--- config.mk ---
export PLATFORM = ihp-sg13g2
export DESIGN_NAME = select_logic
export DESIGN_NICKNAME = d
export VERILOG_FILES = /design/src/rtl/select_logic.sv
export SDC_FILE = /design/constraint.sdc
export NUM_CORES = 1
export LEC_CHECK = 0
export BUFFER_PORTS_ARGS = -buffer_cell sg13g2_buf_2
export CAP_MARGIN = 20
export CORE_MARGIN = 20
export CORE_UTILIZATION = 35
export DETAILED_ROUTE_END_ITERATION = 7
export GPL_TIMING_DRIVEN = 1
export PLACE_DENSITY = 0.57
export SYNTH_ARGS = -nofsm -noshare
export SYNTH_HDL_FRONTEND = slang
export SYNTH_SLANG_ARGS = --single-unit
--- constraint.sdc ---
create_clock -name clk -period 7.5 [get_ports clk]
set_clock_uncertainty 0.05 [all_clocks]
set_input_delay 1.5 -clock clk [delete_from_list [all_inputs] [get_ports clk]]
set_output_delay 1.5 -clock clk [all_outputs]
set_load 0.01 [all_outputs]
--- src/rtl/select_logic.sv ---
// Select half of the issue scheduler: per-FU oldest-ready grant with an age matrix,
// registered one-cycle grant/free/clear pulses and a running count of valid rows.
module select_logic #(
  parameter int NUM_ROWS = 8,
  parameter int NUM_COLS = 8,
  parameter int NUM_FUS  = 4
) (
  input  logic                                  clk,
  input  logic                                  rst,
  input  logic                                  flush,
  input  logic                                  alloc_en,
  input  logic [$clog2(NUM_ROWS)-1:0]           alloc_row,
  input  logic [$clog2(NUM_FUS)-1:0]            alloc_fu,
  input  logic [NUM_ROWS-1:0]                   request_vector,
  input  logic [NUM_FUS-1:0]                    fu_ready,
  output logic [NUM_FUS-1:0]                    grant_valid,
  output logic [NUM_FUS*$clog2(NUM_ROWS)-1:0]   grant_row,
  output logic [NUM_ROWS-1:0]                   free_mask,
  output logic                                  clear_en,
  output logic [NUM_COLS*NUM_FUS-1:0]           clear_lines,
  output logic [$clog2(NUM_ROWS):0]             occupancy
);

  localparam int RW = $clog2(NUM_ROWS);
  localparam int FW = $clog2(NUM_FUS);
  localparam int OW = RW + 1;

  generate
    if (NUM_COLS != NUM_ROWS) begin : g_bad_cols
      $error("select_logic: NUM_COLS must equal NUM_ROWS");
    end
    if (NUM_ROWS < 2 || (NUM_ROWS & (NUM_ROWS - 1)) != 0) begin : g_bad_rows
      $error("select_logic: NUM_ROWS must be a power of two >= 2");
    end
    if (NUM_FUS < 2 || (NUM_FUS & (NUM_FUS - 1)) != 0) begin : g_bad_fus
      $error("select_logic: NUM_FUS must be a power of two >= 2");
    end
  endgenerate

  // Per-row state; older[i][j] set means row j is older than row i.
  logic [NUM_ROWS-1:0] valid;
  logic [FW-1:0]       fu_tag [NUM_ROWS];
  logic [NUM_ROWS-1:0] older  [NUM_ROWS];

  logic                          alloc_do;
  logic [NUM_ROWS-1:0]           alloc_onehot;
  logic [NUM_ROWS-1:0]           eligible;
  logic [NUM_ROWS-1:0]           cand [NUM_FUS];
  logic [NUM_FUS-1:0]            win_any;
  logic [NUM_FUS*RW-1:0]         win_row;
  logic [NUM_ROWS-1:0]           winners;
  logic [NUM_COLS*NUM_FUS-1:0]   clear_next;
  logic [NUM_ROWS-1:0]           valid_after_free;
  logic [NUM_ROWS-1:0]           valid_next_excl;
  logic [NUM_ROWS-1:0]           valid_next;
  logic [NUM_ROWS-1:0]           older_next [NUM_ROWS];
  logic [OW-1:0]                 occ_next;

  assign alloc_do = alloc_en & ~flush;

  always_comb begin
    alloc_onehot = '0;
    alloc_onehot[alloc_row] = 1'b1;
  end

  always_comb begin
    eligible = '0;
    for (int unsigned i = 0; i < NUM_ROWS; i++) begin
      eligible[i] = valid[i] & request_vector[i] & fu_ready[fu_tag[i]];
    end
  end

  // A candidate wins when no other candidate of the same FU is older than it.
  always_comb begin
    win_any    = '0;
    win_row    = '0;
    winners    = '0;
    clear_next = '0;
    for (int unsigned f = 0; f < NUM_FUS; f++) begin
      cand[f] = '0;
      for (int unsigned i = 0; i < NUM_ROWS; i++) begin
        cand[f][i] = eligible[i] & (fu_tag[i] == FW'(f));
      end
    end
    for (int unsigned f = 0; f < NUM_FUS; f++) begin
      for (int unsigned i = 0; i < NUM_ROWS; i++) begin
        if (cand[f][i] && ((older[i] & cand[f]) == '0)) begin
          win_any[f]                 = 1'b1;
          win_row[f*RW +: RW]        = RW'(i);
          winners[i]                 = 1'b1;
          clear_next[f*NUM_COLS + i] = 1'b1;
        end
      end
    end
  end

  always_comb begin
    valid_after_free = valid & ~winners;
    valid_next_excl  = valid_after_free & ~alloc_onehot;
    if (flush) begin
      valid_next = '0;
    end else if (alloc_do) begin
      valid_next = valid_after_free | alloc_onehot;
    end else begin
      valid_next = valid_after_free;
    end
  end

  // Freed rows drop all age links; a new row is youngest relative to the survivors.
  always_comb begin
    for (int unsigned i = 0; i < NUM_ROWS; i++) begin
      older_next[i] = older[i];
      for (int unsigned j = 0; j < NUM_ROWS; j++) begin
        if (winners[i] || winners[j]) begin
          older_next[i][j] = 1'b0;
        end
        if (alloc_do) begin
          if (RW'(i) == alloc_row) begin
            older_next[i][j] = valid_next_excl[j];
          end else if (RW'(j) == alloc_row) begin
            older_next[i][j] = 1'b0;
          end
        end
      end
      if (flush) begin
        older_next[i] = '0;
      end
    end
  end

  always_comb begin
    occ_next = '0;
    for (int unsigned i = 0; i < NUM_ROWS; i++) begin
      occ_next = occ_next + OW'(valid_next[i]);
    end
  end

  always_ff @(posedge clk) begin
    if (!rst) begin
      valid       <= '0;
      occupancy   <= '0;
      grant_valid <= '0;
      grant_row   <= '0;
      free_mask   <= '0;
      clear_en    <= 1'b0;
      clear_lines <= '0;
      for (int unsigned i = 0; i < NUM_ROWS; i++) begin
        fu_tag[i] <= '0;
        older[i]  <= '0;
      end
    end else begin
      valid     <= valid_next;
      occupancy <= occ_next;
      for (int unsigned i = 0; i < NUM_ROWS; i++) begin
        older[i] <= older_next[i];
      end
      if (alloc_do) begin
        fu_tag[alloc_row] <= alloc_fu;
      end
      if (flush) begin
        grant_valid <= '0;
        grant_row   <= '0;
        free_mask   <= '0;
        clear_en    <= 1'b0;
        clear_lines <= '0;
      end else begin
        grant_valid <= win_any;
        grant_row   <= win_row;
        free_mask   <= winners;
        clear_en    <= |win_any;
        clear_lines <= clear_next;
      end
    end
  end

  a_alloc_to_free_row: assert property (@(posedge clk) disable iff (!rst)
    (alloc_en && !flush) |-> !valid[alloc_row]);

  a_alloc_not_full: assert property (@(posedge clk) disable iff (!rst)
    (alloc_en && !flush) |-> (occupancy != OW'(NUM_ROWS)));

endmodule

==> results.json, run 1 <==
{
  "maxSlewViolCount": 0,
  "wl_mm": 51.84,
  "die_w_um": 258.9,
  "leakagePower_nw": 1801,
  "hpwl_mm": 42.35,
  "post-route-drc-count": 0,
  "slew-limit-headroom_pct": 62.30,
  "cap_viol_max_count": 0,
  "outcome": "finished, violations left",
  "antenna_found_initial": 0,
  "cts_tree": "built",
  "drive_gt1_share_pct": 12.29,
  "total_power_mw": 2.072,
  "cts_max_level": 5,
  "initial_utilization_pct": 35.63,
  "grt_setup_unrepaired": "false",
  "port-buffer-count": 81,
  "dpl_cell_area_um2": 17760,
  "grt_pass1_wl_mm": 74.16,
  "crit_end": "occupancy[1]$_SDFF_PN0_",
  "post-route-period-util_pct": 53.96,
  "ys.flop_type": "dfrbpq_1",
  "yosysUniqueCellTypes": 43,
  "wl_per_cell_um": 37.70,
  "cp.arrival_ns": 4.25,
  "cp-end-kind": "flip-flop",
  "syn_inst": 1142,
  "vias": 9702,
  "synth_warnings": 1,
  "synth_compound_area_share_pct": 10.67,
  "synth.top_cells.by_area": "dfrbpq_1 44%, nand2_1 5.4%, a21oi_1 4.5%",
  "ys_ff_latch": 149,
  "violations": "fanout limit",
  "routed_via_density": 7.056,
  "io_pins": 82,
  "grt.total_usage_pct": 10.17,
  "seqPwrFrac_pct": 52.2,
  "crit_fanout": 8,
  "drt-initial-drc-count": 945,
  "layoutNonFillerInstCount": 1375,
  "ant_nets": 0,
  "rr_startpoint": "valid[2]$_SDFF_PN0_",
  "clk_latency_ns": 0.38,
  "synth_xor_area_share_pct": 0.3463,
  "grt_pass1_vias": 9251,
  "internal_power_mw": 1.731,
  "synthTopCellsByCount": "149 x dfrbpq_1, 125 x nand2_1, 103 x nor2_1, 83 x a21oi_1, 65 x nor3_1",
  "pwr-share-comb_pct": 2.9,
  "p_per_area_nw_per_um2": 107.2,
  "required_ns": 7.70,
  "fill_cells": 3012,
  "power_frac_clock_pct": 44.9,
  "synth_comb_area_leader": "simple AND/OR/NAND/NOR gates",
  "mappedNetlistArea_um2": 16770,
  "crit_type": "in -> reg",
  "die_h_um": 258.9,
  "diodes": 0,
  "first_pass_iters": 5,
  "final-hold-violation-count": 0,
  "max_freq_ghz": 0.2471,
  "rows": 57,
  "r2r_cells": 12,
  "synth-simple-area-share_pct": 36.19,
  "synthToLayoutAreaGrowth_pct": 15.28,
  "yosys.area.top_type": "dfrbpq_1",
  "cts_setup_buffers": 0,
  "p_sw_share_pct": 16.38,
  "fin_util_pct": 41.08,
  "rr_endpoint": "occupancy[1]$_SDFF_PN0_",
  "setup-violations-final": 0,
  "cts_resized": 0,
  "die_area_um2": 67010,
  "nNetsFinal": 1387,
  "hp-class": "reg -> reg",
  "yosys-mux-area-fraction_pct": 0.3355,
  "fin_setup_tns_ns": 0,
  "multi_input_comb_area_um2": 7972,
  "post-synth-top-count-cell": "dfrbpq_1",
  "syn_area_per_cell_um2": 14.68,
  "cts_root_buf": "buf_8",
  "timing.reg2reg.setup_slack_ns": 4.26,
  "grt_max_degree": 17,
  "synth_top_area_share_pct": 43.54,
  "clock_sinks": 149,
  "drv_fanout": 1,
  "path_clk_slew_ns": 0.03,
  "peakVddDrop_uv": 2078,
  "clock_path_buffers": 3,
  "regArea_um2": 7299,
  "grt-ovfl-total": 0,
  "core_um2": 47060,
  "critPathLaunch": "fu_ready[2]",
  "stdcell_area_um2": 19330,
  "tapCellCount": 0,
  "dp.cells": 1315,
  "synth_seq_area_share_pct": 43.54,
  "cts_made_buffers": 49,
  "worst_slew_pin_slew_ns": 0.9453,
  "worst_setup_path_start_kind": "primary input",
  "cts_hold_buf": 0,
  "period_needed_ns": 4.047,
  "p_sw_uw": 339.4,
  "place_congestion": 0.6554
}
## through the flow
step	setup slack, ns	hold WS [ns]
global route	3.291	0.2702
finish	3.453	0.2482
floorplan	4.058	0.2173
detailed placement	3.178	0.2411
CTS	3.548	0.2487
global placement	3.185	0.2365
## final cells by class
| cell class | count | share of cell area (%) |
|---|---|---|
| tie cells | 149 | 5.595 |
| flip-flops and latches | 149 | 37.76 |
| multi-input cells | 830 | 41.25 |
| repair buffers | 134 | 5.792 |
| inverters | 53 | 1.511 |
| clock buffers | 49 | 7.782 |
| clock inverters | 11 | 0.3098 |
## metal layers
layer,GRT usage (%),part of all wire [%],wire length (µm)
Metal2,22.81,43,22050
Metal3,17.41,47,24360
Metal4,0.8529,9.1,4734
Metal5,0.1720,1.4,702
## worst min-delay path by stage
stage | depth (start not counted) | endpoint | startpoint | slack (ns)
detailed placement | 2 | fu_tag[0][0]$_SDFFCE_PN0P_ | fu_tag[0][0]$_SDFFCE_PN0P_ | 0.24
global route | 2 | fu_tag[0][1]$_SDFFCE_PN0P_ | fu_tag[0][1]$_SDFFCE_PN0P_ | 0.27
floorplan | 2 | older[0][0]$_SDFF_PP0_ | older[0][0]$_SDFF_PP0_ | 0.22
finish | 2 | fu_tag[0][0]$_SDFFCE_PN0P_ | fu_tag[0][0]$_SDFFCE_PN0P_ | 0.25
CTS | 2 | fu_tag[0][0]$_SDFFCE_PN0P_ | fu_tag[0][0]$_SDFFCE_PN0P_ | 0.25
global placement | 2 | fu_tag[0][1]$_SDFFCE_PN0P_ | fu_tag[0][1]$_SDFFCE_PN0P_ | 0.24
## power by group through the flow
stage	clock [mW]	combinational (mW)	sequential [mW]
5_1_grt	0.979	0.0652	1.08
2_1_floorplan	0	0.0432	1.09
3_5_place_dp	0	0.0568	1.09
4_1_cts	0.935	0.0570	1.08
6_report	0.931	0.0595	1.08
3_3_place_gp	0	0.0569	1.09
## cell families after synthesis
kind of cell	count (synthesis)
other	1
AO/OA/AOI/OAI	177
flip-flops	149
XOR/XNOR	4
AND/OR/NAND/NOR	647
multiplexers	2
buffers and inverters	162
## flip-flops by register name, summed over array words and instances (netlist names)
register / count
clear_en: 1
grant_valid: 4
clear_lines: 32
fu_tag: 16
occupancy: 4
valid: 8
free_mask: 8
older: 64
grant_row: 12
## placed cells by master, fill, tap and decap left out, types with 2 or more instances in the layout
master / Yosys / final
and4_1: 24 / 24
nand4_1: 50 / 50
and4_2: 3 / 3
o21ai_1: 16 / 16
nor4_2: 4 / 4
nor2_1: 103 / 103
or4_1: 2 / 2
nand2b_1: 18 / 18
nand2_1: 125 / 125
and2_1: 54 / 54
tiehi: 1 / 149
nor3_2: 2 / 2
buf_8: 13 / 33
nor2b_2: 4 / 4
xnor2_1: 4 / 4
dfrbpq_1: 149 / 149
a21o_1: 4 / 4
buf_1: 58 / 53
nor3_1: 65 / 65
nor2_2: 15 / 15
inv_2: 2 / 2
inv_1: 51 / 62
nand3_1: 61 / 61
and3_1: 36 / 36
or3_1: 7 / 7
a221oi_1: 8 / 8
nor4_1: 21 / 21
nand2_2: 2 / 2
a21oi_1: 83 / 83
buf_2: 21 / 81
nor2b_1: 10 / 10
or2_2: 2 / 2
a22oi_1: 64 / 64
buf_16: 1 / 16
or2_1: 26 / 26
a21oi_2: 2 / 2
nand3b_1: 10 / 10
## worst max-delay path: stages
cell and delay [ns]:
buf_2 0.07, buf_1 0.17, nand2_1 0.23, nor2_1 0.26, a22oi_1 0.11, nand4_1 0.18
nand4_1 0.65, nand4_1 0.25, and3_1 0.20, nand2b_1 0.07, o21ai_1 0.18, or2_1 0.14
nand3_1 0.10, mux2_1 0.15
No activity file was read; power rests on OpenSTA's default activity.
==> run 2: changes to the inputs <==
PLACE_DENSITY = 0.59   (was 0.57)
clock period = 3.3 ns   (was 7.5 ns; I/O delays follow)
==> run 2 against run 1 <==
The run still ends with fanout limit unresolved. Highest routed layer unchanged. Cell count up 4.3%. Die area unchanged. Wire length up 0.32%. Critical endpoint is now occupancy[2]$_SDFF_PN0_. Design area increased by 2.3%.
==> results.json, run 2 (same netlist as run 1, synthesis figures left out) <==
{
  "maxSlewViolCount": 0,
  "post-route-period-util_pct": 88.69,
  "largest_register_ffs": 64,
  "rows": 57,
  "setup-violations-final": 0,
  "cts_root_buf": "buf_8",
  "cts_max_level": 5,
  "drv_fanout": 1,
  "fin_setup_tns_ns": 0,
  "p_per_area_nw_per_um2": 238.0,
  "io_pins": 82,
  "nNetsFinal": 1446,
  "worst_slew_pin_slew_ns": 0.7899,
  "port-buffer-count": 81,
  "layout_common_cells": "149 x dfrbpq_1, 149 x tiehi, 125 x nand2_1, 106 x buf_1, 103 x nor2_1",
  "place_congestion": 0.5928,
  "synthToLayoutAreaGrowth_pct": 17.93,
  "grt_pass1_vias": 9423,
  "path_clk_slew_ns": 0.03,
  "required_ns": 3.49,
  "routed_via_density": 6.869,
  "hpwl_mm": 42.56,
  "leakagePower_nw": 1782,
  "cts_resized": 0,
  "outcome": "finished, violations left",
  "diodes": 0,
  "grt_pass1_wl_mm": 73.95,
  "grt_setup_unrepaired": "false",
  "pre_cts_slack_ns": 0.1428,
  "drive_gt1_share_pct": 12.20,
  "drt-initial-drc-count": 1015,
  "cp-end-kind": "flip-flop",
  "die_w_um": 258.9,
  "r2r_cells": 14,
  "initial_utilization_pct": 35.63,
  "wl_mm": 52.01,
  "clock_path_buffers": 3,
  "core_um2": 47060,
  "grt_max_degree": 17,
  "die_area_um2": 67010,
  "die_h_um": 258.9,
  "final-hold-violation-count": 0,
  "antenna_found_initial": 0,
  "peakVddDrop_uv": 6617,
  "ant_nets": 0,
  "max_freq_ghz": 0.3417,
  "grt-ovfl-total": 0,
  "post-route-drc-count": 0,
  "cts_hold_buf": 0,
  "hp-class": "reg -> reg",
  "slew-limit-headroom_pct": 68.50,
  "cap_viol_max_count": 0,
  "hold_path_depth": 2,
  "violations": "fanout limit",
  "period_needed_ns": 2.927,
  "first_pass_iters": 5,
  "clock_sinks": 149,
  "worst_slack_ns": 0.3732,
  "top_regs": "older x64, clear_lines x32, fu_tag x16",
  "grt.total_usage_pct": 10.12,
  "cp.arrival_ns": 3.12,
  "vias": 9850,
  "regMostFlops": "older",
  "worst_setup_path_start_kind": "flip-flop",
  "crit_type": "reg -> reg",
  "hold-worst-slack_ns": 0.2614,
  "clk_latency_ns": 0.37,
  "cts_setup_buffers": 0,
  "crit_fanout": 8,
  "cts_tree": "built",
  "cts_made_buffers": 49,
  "tapCellCount": 0,
  "wl_per_cell_um": 36.27
}
[run 2: per-stage QoR]
stage | utilization (%) | area, µm² | total power [mW] | cells
2_1_floorplan | - | 17840 | 2.574 | 1290
3_3_place_gp | 38.70 | 18210 | 2.614 | 1374
3_5_place_dp | 38.70 | 18210 | 2.614 | 1374
4_1_cts | 42.02 | 19770 | 4.714 | 1434
5_1_grt | 42.02 | 19770 | 4.817 | 1434
6_report | 42.02 | 19770 | 4.705 | 1434
[run 2: path summary, 6_finish.rpt]
kind,slack (ns),startpoint,to
setup reg to reg,0.37,valid[2]$_SDFF_PN0_,occupancy[2]$_SDFF_PN0_
setup / recovery,0.37,valid[2]$_SDFF_PN0_,occupancy[2]$_SDFF_PN0_
hold / removal,0.26,fu_tag[6][1]$_SDFFCE_PN0P_,fu_tag[6][1]$_SDFFCE_PN0P_
hold reg to reg,0.26,fu_tag[6][1]$_SDFFCE_PN0P_,fu_tag[6][1]$_SDFFCE_PN0P_
[run 2: worst max-delay path, cell delays in order (launching register included)]
cell and delay, ns:
dfrbpq_1 0.34, nand3b_1 0.44, nor2_2 0.28, a22oi_1 0.14
nand4_1 0.12, nand4_1 0.23, buf_2 0.18, a221oi_1 0.21
nor4_2 0.11, or4_1 0.24, o21ai_1 0.08, buf_1 0.12
nand4_1 0.15, nand2_1 0.07, a221oi_1 0.04
[run 2: report_power, final]
part | switching (mW) | internal (mW)
logic | 0.106 | 0.0359
clock network | 0.657 | 1.45
registers | 0.00440 | 2.45
[run 2: layout make-up]
cell class                 instances  area (µm²)
timing repair buffer             193        1564
fill                            2969       27280
multi-input combinational        830        7972
inverter                          53       292.1
clock inverter                    11       59.88
sequential                       149        7299
tie                              149        1081
clock buffer                      49        1504
[run 2: layer usage]
layer / wire length (µm) / vias up / GRT usage, %
Metal5: 560 / - / 0.03127
Metal4: 5466 / 61 / 0.8724
Metal3: 24580 / 725 / 17.38
Metal2: 21400 / 4522 / 22.78
Metal1: - / 4542 / -
==> run 3: changes to the inputs <==
MAX_ROUTING_LAYER = Metal4   (was unset)
==> run 3 against run 2 <==
The flow still finishes with violations (fanout limit). Clock power barely moved. Critical path depth is 1 lower. Worst hold slack improved by 0.00083 ns. Total power about the same. Design area is the same. Die area stayed put. Sequential power is essentially flat. First-iteration DRC count is 4.4% lower. Setup slack better by 0.023 ns. Maximum frequency rose by 0.80%. Utilization stayed put. Highest routed layer is now Metal4.
==> results.json, run 3 (same netlist as run 1, synthesis figures left out) <==
{
  "final-hold-violation-count": 0,
  "cts_tree": "built",
  "max_freq_ghz": 0.3444,
  "worst_slew_pin_slew_ns": 0.9425,
  "regMostFlops": "older",
  "post-route-drc-count": 0,
  "cts_root_buf": "buf_8",
  "outcome": "finished, violations left",
  "leakagePower_nw": 1782,
  "largest_register_ffs": 64,
  "cap_viol_max_count": 0,
  "maxSlewViolCount": 0,
  "layout_common_cells": "149 x dfrbpq_1, 149 x tiehi, 125 x nand2_1, 106 x buf_1, 103 x nor2_1",
  "clock_path_buffers": 3,
  "hpwl_mm": 42.56,
  "cts_max_level": 5,
  "vias": 9908,
  "path_clk_slew_ns": 0.03,
  "period_needed_ns": 2.904,
  "grt_setup_unrepaired": "false",
  "ant_nets": 0,
  "drv_fanout": 1,
  "initial_utilization_pct": 35.63,
  "multi_input_comb_area_um2": 7972,
  "cp-end-kind": "flip-flop",
  "fill_cells": 2969,
  "cts_setup_buffers": 0,
  "hp-class": "reg -> reg",
  "grt_pass1_vias": 9513,
  "crit_fanout": 8,
  "clk_latency_ns": 0.37,
  "grt.total_usage_pct": 13.99,
  "peakVddDrop_uv": 6613,
  "tapCellCount": 0,
  "setup-violations-final": 0,
  "topRoutingLayerUsed": "Metal4",
  "worst_setup_path_start_kind": "flip-flop",
  "antenna_found_initial": 0,
  "diodes": 0,
  "p_per_area_nw_per_um2": 238.0,
  "layoutNonFillerInstCount": 1434,
  "wl_metal3_mm": 25.07,
  "top_regs": "older x64, clear_lines x32, fu_tag x16",
  "drive_gt1_share_pct": 12.20,
  "metal4_length_mm": 5.850,
  "slew-limit-headroom_pct": 62.41,
  "port-buffer-count": 81,
  "place_congestion": 0.7457,
  "cts_hold_buf": 0,
  "drt-initial-drc-count": 970,
  "fin_setup_tns_ns": 0,
  "cts_resized": 0,
  "synthToLayoutAreaGrowth_pct": 17.93,
  "grt-ovfl-total": 0,
  "io_pins": 82,
  "grt_pass1_wl_mm": 73.92,
  "cts_made_buffers": 49,
  "grt_max_degree": 17,
  "crit_type": "reg -> reg",
  "total_power_mw": 4.705,
  "wl_metal2_mm": 21.21,
  "die_area_um2": 67010,
  "die_w_um": 258.9,
  "wl_per_cell_um": 36.35,
  "first_pass_iters": 5,
  "dp.cells": 1374,
  "post-route-period-util_pct": 87.99,
  "rows": 57,
  "wl_mm": 52.13,
  "regArea_um2": 7299,
  "routed_via_density": 6.909,
  "required_ns": 3.50,
  "violations": "fanout limit",
  "clock_sinks": 149,
  "cp.arrival_ns": 3.11,
  "core_um2": 47060,
  "die_h_um": 258.9,
  "nNetsFinal": 1446
}
==> run 3: through the flow <==
step	instance area, µm²	utilization, %	hold slack, ns	worst slack, ns
after floorplan	17840	-	0.2173	0.6983
after global placement	18210	38.70	0.2491	0.1375
after detailed placement	18210	38.70	0.2592	0.1428
after CTS	19770	42.02	0.2680	0.4684
after global routing	19770	42.02	0.2861	0.1682
final	19770	42.02	0.2622	0.3964
==> run 3: where the power goes <==
| group | total (mW) | internal, mW | switching, mW |
|---|---|---|---|
| Combinational | 0.143 | 0.0359 | 0.107 |
| Sequential | 2.46 | 2.45 | 0.00448 |
| Clock | 2.10 | 1.45 | 0.657 |
| Total | 4.71 | 3.94 | 0.768 |
==> run 3: path summary, 6_finish.rpt <==
kind	from	to	slack (ns)	cells after the start
worst max-delay path	valid[2]$_SDFF_PN0_	occupancy[1]$_SDFF_PN0_	0.40	13
worst min-delay path	fu_tag[6][1]$_SDFFCE_PN0P_	fu_tag[6][1]$_SDFFCE_PN0P_	0.26	2
worst max register to register	valid[2]$_SDFF_PN0_	occupancy[1]$_SDFF_PN0_	0.40	13
worst min register to register	fu_tag[6][1]$_SDFFCE_PN0P_	fu_tag[6][1]$_SDFFCE_PN0P_	0.26	2
==> run 3: cell type report <==
cell class                      count  share of cell area (%)
Timing Repair Buffer              193                   7.910
Sequential cell                   149                   36.92
Multi-Input combinational cell    830                   40.32
Clock buffer                       49                   7.607
Inverter                           53                   1.477
Clock inverter                     11                  0.3028
Tie cell                          149                   5.469
==> run 3: metal layers <==
| layer | global-route usage [%] | vias to the layer above |
|---|---|---|
| Metal5 | - | - |
| Metal4 | 0.8984 | 0 |
| Metal3 | 17.43 | 780 |
| Metal2 | 22.72 | 4595 |
| Metal1 | - | 4533 |
==> run 3: critical path: stages, from the launching register on <==
cell,delay [ns]
dfrbpq_1,0.33
nand3b_1,0.43
nor2_2,0.27
a22oi_1,0.14
nand4_1,0.12
nand4_1,0.23
buf_2,0.18
a221oi_1,0.20
nor4_2,0.11
nor4_1,0.27
nor3_2,0.11
o21ai_1,0.06
nand3_1,0.12
mux2_1,0.15
